## src/rtl/ahb3_pkg.sv

```systemverilog
// Shared AHB-lite definitions: transfer/size/response encodings (matching
// amba3.svh), the SRAM model FSM state type and a byte-lane enable helper.
package ahb3_pkg;

  typedef enum logic [1:0] {
    HTRANS_IDLE   = 2'b00,
    HTRANS_BUSY   = 2'b01,
    HTRANS_NONSEQ = 2'b10,
    HTRANS_SEQ    = 2'b11
  } htrans_e;

  localparam logic [2:0] HSIZE_BYTE = 3'b000;
  localparam logic [2:0] HSIZE_HALF = 3'b001;
  localparam logic [2:0] HSIZE_WORD = 3'b010;

  localparam logic HRESP_OKAY  = 1'b0;
  localparam logic HRESP_ERROR = 1'b1;

  typedef enum logic [2:0] {
    ST_IDLE,
    ST_WAIT,
    ST_DATA,
    ST_ERR1,
    ST_ERR2
  } sram_state_e;

  // Little-endian lane enables for a transfer of the given size at addr[1:0].
  function automatic logic [3:0] byte_en(input logic [2:0] size, input logic [1:0] addr_lo);
    logic [3:0] be;
    case (size)
      HSIZE_BYTE: be = 4'b0001 << addr_lo;
      HSIZE_HALF: be = 4'b0011 << addr_lo;
      HSIZE_WORD: be = 4'b1111;
      default:    be = 4'b0000;
    endcase
    return be;
  endfunction

endpackage

```

## src/rtl/ahb3_bytelane_dec.sv

```systemverilog
// Byte-lane decoder for 32-bit AHB slaves: size + addr[1:0] -> lane enables
// and a misalignment flag (odd halfword, word not on a 4-byte boundary).
module ahb3_bytelane_dec (
  input  logic [2:0] size,
  input  logic [1:0] addr_lo,
  output logic [3:0] be,
  output logic       misalign
);
  import ahb3_pkg::*;

  // Purely combinational lane and alignment decode.
  always_comb begin
    be       = byte_en(size, addr_lo);
    misalign = 1'b0;
    case (size)
      HSIZE_HALF: misalign = addr_lo[0];
      HSIZE_WORD: misalign = (addr_lo != 2'b00);
      default:    misalign = 1'b0;
    endcase
  end

endmodule

```

## config.mk

```make
export PLATFORM = ihp-sg13g2
export DESIGN_NAME = ahb3_bytelane_dec
export DESIGN_NICKNAME = d
export VERILOG_FILES = /design/src/rtl/ahb3_pkg.sv /design/src/rtl/ahb3_bytelane_dec.sv
export SDC_FILE = /design/constraint.sdc
export NUM_CORES = 1
export LEC_CHECK = 0
export BUFFER_PORTS_ARGS = -buffer_cell sg13g2_buf_4
export CORE_AREA = 17 17 80 83
export DETAILED_ROUTE_END_ITERATION = 10
export DIE_AREA = 0 0 97 100
export PLACE_DENSITY = 0.3
export REMOVE_ABC_BUFFERS = 1
export SLEW_MARGIN = 20
export SYNTH_ARGS = -nofsm -noshare
export SYNTH_HDL_FRONTEND = slang
export SYNTH_SLANG_ARGS = --single-unit
```

## constraint.sdc

```tcl
create_clock -name vclk -period 0.8
set_input_delay 0 -clock vclk [all_inputs]
set_output_delay 0 -clock vclk [all_outputs]
set_load 0.05 [all_outputs]
```

==> results of run 1 <==
==> logic make-up after synthesis <==
group | synth area share
AND/OR/NAND/NOR | 0.511
AO/OA/AOI/OAI | 0.420
buffers and inverters | 0.0682
==> how the worst max path moves through the flow <==
stage	from	end	slack, ns	cells after the start
2_1_floorplan	size[0]	misalign	0.26	3
3_3_place_gp	size[1]	misalign	0.28	5
3_5_place_dp	size[0]	misalign	0.29	5
4_1_cts	size[0]	misalign	0.29	5
5_1_grt	size[1]	misalign	0.21	5
6_report	size[0]	misalign	0.27	5
==> layer usage <==
metal | global-route usage | vias to the layer above
Metal5 | 0 | -
Metal1 | - | 81
Metal4 | 0 | 0
Metal2 | 0.0112 | 74
Metal3 | 0.0213 | 0
==> metrics by stage <==
step           worst slack, ns  power (µW)
2_1_floorplan            0.259        44.8
3_3_place_gp             0.278        87.1
3_5_place_dp             0.290        85.7
4_1_cts                  0.286        85.9
5_1_grt                  0.209        91.9
6_report                 0.274        86.2
==> cell type report <==
cell class | instances | area (µm²)
multi-input cells | 16 | 149
repair buffers | 10 | 145
fillers | 291 | 3470
inverters | 2 | 10.9
==> worst max-delay path: cells and delay by family <==
kind	cells	cell delay, ns
buffers and inverters	2	0.21
AO/OA/AOI/OAI	1	0.09
AND/OR/NAND/NOR	2	0.23
==> power by group through the flow <==
stage	clock [µW]	sequential, µW	combinational (µW)
after CTS	0	0	85.9
after floorplan	0	0	44.8
after detailed placement	0	0	85.7
after global routing	0	0	91.9
after global placement	0	0	87.1
==> placed cells by master, fill, tap and decap left out, drive strengths merged <==
cell type / count
nor2b: 1
a21o: 1
nor2: 3
o21ai: 1
nand3: 1
a21oi: 5
inv: 2
or2: 1
nand2b: 2
buf: 10
nand3b: 1
==> impl_metrics.sql, run 1 <==
INSERT INTO impl_metrics (metric_group, metric, value, unit) VALUES
('outcome', 'run_status', 'finished clean', ''),
('hold_path', 'hold_path_depth', '3', ''),
('logic_synthesis', 'yosysSeqAreaShare', '0', ''),
('detailed_routing', 'drt_initial_violations', '29', ''),
('sta', 'final_number_of_hold_violating_endpoints', '0', ''),
('detailed_routing', 'via_per_inst', '5.54', ''),
('logic_synthesis', 'synth.distinct_cells', '10', ''),
('cells_and_area', 'number_of_sequential_cells_in_the_layout', '0', ''),
('grt', 'grt_overflow', '0', ''),
('power', 'power_leader', 'combinational logic', ''),
('power', 'leakagePower', '0.219', 'µW'),
('detailed_routing', 'route.final.wire_length', '573', 'µm'),
('hold_path', 'min_path_type', 'in -> out', ''),
('detailed_routing', 'dr.max_layer_used', 'Metal3', ''),
('power', 'vdd_ir_drop_max', '1.08', 'mV'),
('worst_setup_path', 'critPathLaunchType', 'input port', ''),
('cells_and_area', 'syn2layout_area_growth', '90.9', '%'),
('power', 'p_comb_frac', '0.998', ''),
('sta', 'timing.slew.headroom', '0.960', ''),
('hold_path', 'min_from', 'size[2]', ''),
('sta', 'maxSlewViolCount', '0', ''),
('floorplan', 'initial_utilization', '0.0423', ''),
('grt', 'wire_length_of_the_first_global_routing_pass', '950', 'µm'),
('logic_synthesis', 'yosys.area.top_type', 'sg13g2_a21oi_1', ''),
('grt', 'antenna_violations_before_repair', '0', ''),
('detailed_routing', 'drc', '0', ''),
('sta', 'max_fanout_violation_count', '0', ''),
('placed_design', 'detailedPlacementHpwl', '532', 'µm'),
('cells_and_area', 'design_area', '305', 'µm²'),
('cells_and_area', 'instances_no_fill', '28', ''),
('worst_setup_path', 'critical_path.max_fanout', '5', ''),
('cells_and_area', 'regArea', '0', 'µm²'),
('placed_design', 'portBuffers', '10', ''),
('detailed_routing', 'drtPass1Iterations', '2', ''),
('sta', 'final_min_period_over_clock_period', '0.657', ''),
('power', 'powerDensity', '283', 'nW/µm²'),
('cells_and_area', 'clkbuf_count', '0', ''),
('sta', 'finalWorstPathRequiredPeriod', '0.526', 'ns'),
('logic_synthesis', 'netlist_instances', '18', ''),
('power', 'power_sequential', '0', 'µW'),
('sta', 'clock.fmax', '1900', 'MHz'),
('logic_synthesis', 'synthMostInstantiatedCell', 'sg13g2_a21oi_1', ''),
('cts', 'post_cts.repair.setup_buffers', '0', ''),
('worst_setup_path', 'worst_path_largest_cell_delay', '0.14', 'ns'),
('detailed_routing', 'drt.antenna.violating_nets', '0', ''),
('cells_and_area', 'utilization', '0.0808', ''),
('detailed_routing', 'route.layer.metal2.wl', '94', 'µm'),
('power', 'intPower', '37.3', 'µW'),
('placed_design', 'gp_routability_congestion', '0.479', ''),
('grt', 'grt.total_usage', '0.00858', ''),
('logic_synthesis', 'yosys_warnings', '0', ''),
('detailed_routing', 'metal3RoutedLength', '479', 'µm'),
('placed_design', 'dp.cells', '28', ''),
('worst_setup_path', 'worst-setup-path-type', 'in -> out', ''),
('detailed_routing', 'routed-via-count', '155', ''),
('floorplan', 'design.core.area', '3770', 'µm²'),
('power', 'fraction_of_power_spent_switching_nets', '0.564', ''),
('worst_setup_path', 'worst-endpoint-required', '0.80', 'ns'),
('logic_synthesis', 'synth.top_cells.by_count', 'sg13g2_a21oi_1 (5), sg13g2_nor2_1 (3), sg13g2_inv_1 (2), sg13g2_nand2b_1 (2)', ''),
('power', 'powerComb', '85.9', 'µW'),
('power', 'sequentialPowerShare', '0', ''),
('cts', 'ctsResizeCount', '0', ''),
('sta', 'timing.setup.tns', '0', 'ns'),
('power', 'power_switching', '48.6', 'µW'),
('logic_synthesis', 'synthesis.area_per_instance', '8.87', 'µm²'),
('sta', 'grt_setup_unrepaired', 'false', ''),
('floorplan', 'die_x', '97', 'µm'),
('cells_and_area', 'nets', '35', ''),
('flow_run', 'drv.max_cap_violation_count', '0', ''),
('grt', 'grt_max_degree', '8', ''),
('sta', 'setup_viol', '0', '');
No activity file was read; power rests on OpenSTA's default activity.
==> run 2: changes to the inputs <==
--- a/config.mk
+++ b/config.mk
@@ -5,6 +5,7 @@
 export SDC_FILE = /design/constraint.sdc
 export NUM_CORES = 1
 export LEC_CHECK = 0
+export ABC_AREA = 1
 export BUFFER_PORTS_ARGS = -buffer_cell sg13g2_buf_4
 export CORE_AREA = 17 17 80 83
 export DETAILED_ROUTE_END_ITERATION = 10
==> run 2 against run 1 <==
Wire length is 12% higher. Non-clock buffer count stayed put. Flip-flop and latch count stayed put. Critical path depth stayed put. Sequential share of layout area stayed put. Count of clock-buffer cells in the layout stayed put. Via count is 3.2% lower. Synthesized area is 8.0% higher. Critical endpoint unchanged.
==> impl_metrics.sql, run 2 <==
INSERT INTO impl_metrics (metric_group, metric, value, unit) VALUES
('outcome', 'run_status', 'finished clean', ''),
('floorplan', 'chipHeight', '100', 'µm'),
('floorplan', 'initial_utilization', '0.0457', ''),
('floorplan', 'design.core.area', '3770', 'µm²'),
('placed_design', 'gp_routability_congestion', '0.470', ''),
('power', 'powerDensity', '265', 'nW/µm²'),
('logic_synthesis', 'yosys.area.top_type', 'sg13g2_nand2_1', ''),
('worst_setup_path', 'worst_path_largest_cell_delay', '0.15', 'ns'),
('worst_setup_path', 'crit_path_end', 'misalign', ''),
('logic_synthesis', 'synth.distinct_cells', '8', ''),
('worst_setup_path', 'critPathLaunchType', 'input port', ''),
('power', 'power_leader', 'combinational logic', ''),
('worst_setup_path', 'critPathMostFrequentCell', 'sg13g2_buf_4', ''),
('cells_and_area', 'clkbuf_count', '0', ''),
('worst_setup_path', 'critical_path.max_fanout', '5', ''),
('logic_synthesis', 'netlist_area', '172', 'µm²'),
('worst_setup_path', 'timing.critical_path.to_type', 'primary output', ''),
('detailed_routing', 'route.final.wire_length', '643', 'µm'),
('cells_and_area', 'most_frequent_cells_in_the_layout', 'sg13g2_buf_4 (10), sg13g2_nand2_1 (9), sg13g2_inv_1 (3), sg13g2_nand3_1 (3)', ''),
('cells_and_area', 'nets', '39', ''),
('floorplan', 'design.die.area', '9700', 'µm²'),
('cells_and_area', 'syn2layout_area_growth', '84.2', '%'),
('grt', 'grt_max_degree', '6', ''),
('logic_synthesis', 'synthMostInstantiatedCell', 'sg13g2_nand2_1', ''),
('sta', 'finalWorstPathRequiredPeriod', '0.490', 'ns'),
('detailed_routing', 'drtPass1Iterations', '2', ''),
('flow_run', 'drv.max_cap_violation_count', '0', ''),
('power', 'p_comb_frac', '0.998', ''),
('power', 'leakagePower', '0.215', 'µW'),
('power', 'vdd_ir_drop_max', '1.19', 'mV'),
('cells_and_area', 'final_layout_size_suffix_gt1_frac', '0.375', ''),
('placed_design', 'portBuffers', '10', ''),
('sta', 'final_number_of_hold_violating_endpoints', '0', ''),
('cells_and_area', 'regArea', '0', 'µm²'),
('cells_and_area', 'layout.filler_cells', '305', ''),
('sta', 'finalHoldWorstSlack', '0.263', 'ns'),
('sta', 'worst-slew-pin-transition', '0.102', 'ns'),
('cts', 'post_cts.repair.setup_buffers', '0', ''),
('sta', 'max_fanout_violation_count', '0', ''),
('power', 'fraction_of_power_spent_switching_nets', '0.584', ''),
('worst_setup_path', 'worst-endpoint-required', '0.80', 'ns'),
('logic_synthesis', 'yosysSeqAreaShare', '0', ''),
('placed_design', 'detailedPlacementHpwl', '584', 'µm'),
('grt', 'wire_length_of_the_first_global_routing_pass', '1.01', 'mm'),
('grt', 'grt.total_usage', '0.00925', ''),
('cells_and_area', 'utilization', '0.0841', ''),
('floorplan', 'die_x', '97', 'µm'),
('detailed_routing', 'via_per_inst', '4.69', ''),
('placed_design', 'pre_cts_slack', '0.303', 'ns'),
('sta', 'timing.setup.tns', '0', 'ns'),
('cells_and_area', 'antenna_cells', '0', ''),
('detailed_routing', 'drc', '0', ''),
('worst_setup_path', 'ordered_list_of_cells_on_the_worst_path', 'buf_4, nor2_1, nand2_2, o21ai_1, buf_4', ''),
('grt', 'antenna_violations_before_repair', '0', ''),
('sta', 'timing.slew.headroom', '0.959', ''),
('cells_and_area', 'number_of_sequential_cells_in_the_layout', '0', ''),
('power', 'power_switching', '49.1', 'µW'),
('sta', 'grt_setup_unrepaired', 'false', ''),
('floorplan', 'design.portCount', '10', ''),
('detailed_routing', 'routed-via-count', '150', ''),
('detailed_routing', 'drt.antenna.violating_nets', '0', ''),
('sta', 'setup_viol', '0', ''),
('logic_synthesis', 'synthesis.area_per_instance', '7.83', 'µm²'),
('placed_design', 'dp.cells', '32', ''),
('grt', 'grt_pass1_vias', '173', ''),
('sta', 'final.setup.worst_slack', '0.310', 'ns'),
('floorplan', 'tap-cell-count', '0', ''),
('cells_and_area', 'layout_commonest_cell', 'sg13g2_buf_4', ''),
('detailed_routing', 'routed_wire_length_per_instance', '20.1', 'µm'),
('logic_synthesis', 'yosys_warnings', '0', ''),
('cells_and_area', 'instances_no_fill', '32', ''),
('logic_synthesis', 'post-synth-top-area-fraction', '0.379', ''),
('detailed_routing', 'drt_initial_violations', '12', ''),
('worst_setup_path', 'crit_path_top_delay_cell', 'sg13g2_buf_4', ''),
('power', 'powerComb', '83.9', 'µW'),
('floorplan', 'row_count', '16', ''),
('worst_setup_path', 'worst-setup-path-type', 'in -> out', ''),
('sta', 'clock.fmax', '2040', 'MHz'),
('power', 'sequentialPowerShare', '0', ''),
('power', 'intPower', '34.7', 'µW'),
('worst_setup_path', 'cp.arrival', '0.49', 'ns'),
('power', 'power_sequential', '0', 'µW'),
('cts', 'ctsResizeCount', '0', ''),
('worst_setup_path', 'cp-startpoint', 'size[2]', ''),
('sta', 'final_min_period_over_clock_period', '0.613', ''),
('logic_synthesis', 'synth.top_cells.by_count', 'sg13g2_nand2_1 (9), sg13g2_inv_1 (3), sg13g2_nand3_1 (3), sg13g2_nand2b_1 (2), sg13g2_nor2_1 (2)', ''),
('logic_synthesis', 'netlist_instances', '22', ''),
('grt', 'grt_overflow', '0', ''),
('logic_synthesis', 'synth.top_cells.by_area', 'sg13g2_nand2_1 (38%), sg13g2_nand3_1 (16%), sg13g2_nand2b_1 (11%)', ''),
('sta', 'maxSlewViolCount', '0', ''),
('hold_path', 'min_path_type', 'in -> out', ''),
('cts', 'cts_hold_buf', '0', '');
run 2: cell families after synthesis:
kind of cell           after synthesis  synth area share
and+or+nand+nor                     18             0.853
AOI/OAI and AO/OA                    1            0.0526
buffers and inverters                3            0.0947
run 2: worst min path at each step:
stage	startpoint	to	slack [ns]	depth (start not counted)
floorplan	addr_lo[1]	be[3]	0.24	2
global placement	addr_lo[1]	be[3]	0.27	4
detailed placement	addr_lo[1]	be[3]	0.27	4
CTS	addr_lo[1]	be[3]	0.27	4
global route	addr_lo[1]	be[3]	0.29	4
finish	addr_lo[1]	be[3]	0.26	4
run 2: layer usage:
| metal | vias to the layer above | wire length (µm) | track usage |
|---|---|---|---|
| Metal3 | 0 | 349 | 0.0179 |
| Metal2 | 63 | 294 | 0.0192 |
| Metal5 | - | 0 | 0 |
| Metal1 | 87 | - | - |
| Metal4 | 0 | 0 | 0 |
run 2: layout make-up:
| class | count | area (µm²) | share of cell area |
|---|---|---|---|
| Multi-Input combinational cell | 19 | 156 | 0.491 |
| Timing Repair Buffer | 10 | 145 | 0.457 |
| Inverter | 3 | 16.3 | 0.0514 |
run 2: through the flow:
step,total power [µW],cell area [µm²]
5_1_grt,90.5,318
3_3_place_gp,86.4,318
3_5_place_dp,85.4,318
4_1_cts,85.6,318
2_1_floorplan,44.6,172
6_report,84.1,318
run 2: critical path: cells and delay by family:
family,cells,cell delay [ns]
AND/OR/NAND/NOR,2,0.16
AO/OA/AOI/OAI,1,0.11
buffers and inverters,2,0.21
run 2: power groups by stage:
| stage | Clock, µW | Combinational (µW) | Sequential [µW] |
|---|---|---|---|
| 2_1_floorplan | 0 | 44.6 | 0 |
| 3_3_place_gp | 0 | 86.4 | 0 |
| 3_5_place_dp | 0 | 85.4 | 0 |
| 4_1_cts | 0 | 85.6 | 0 |
| 5_1_grt | 0 | 90.5 | 0 |
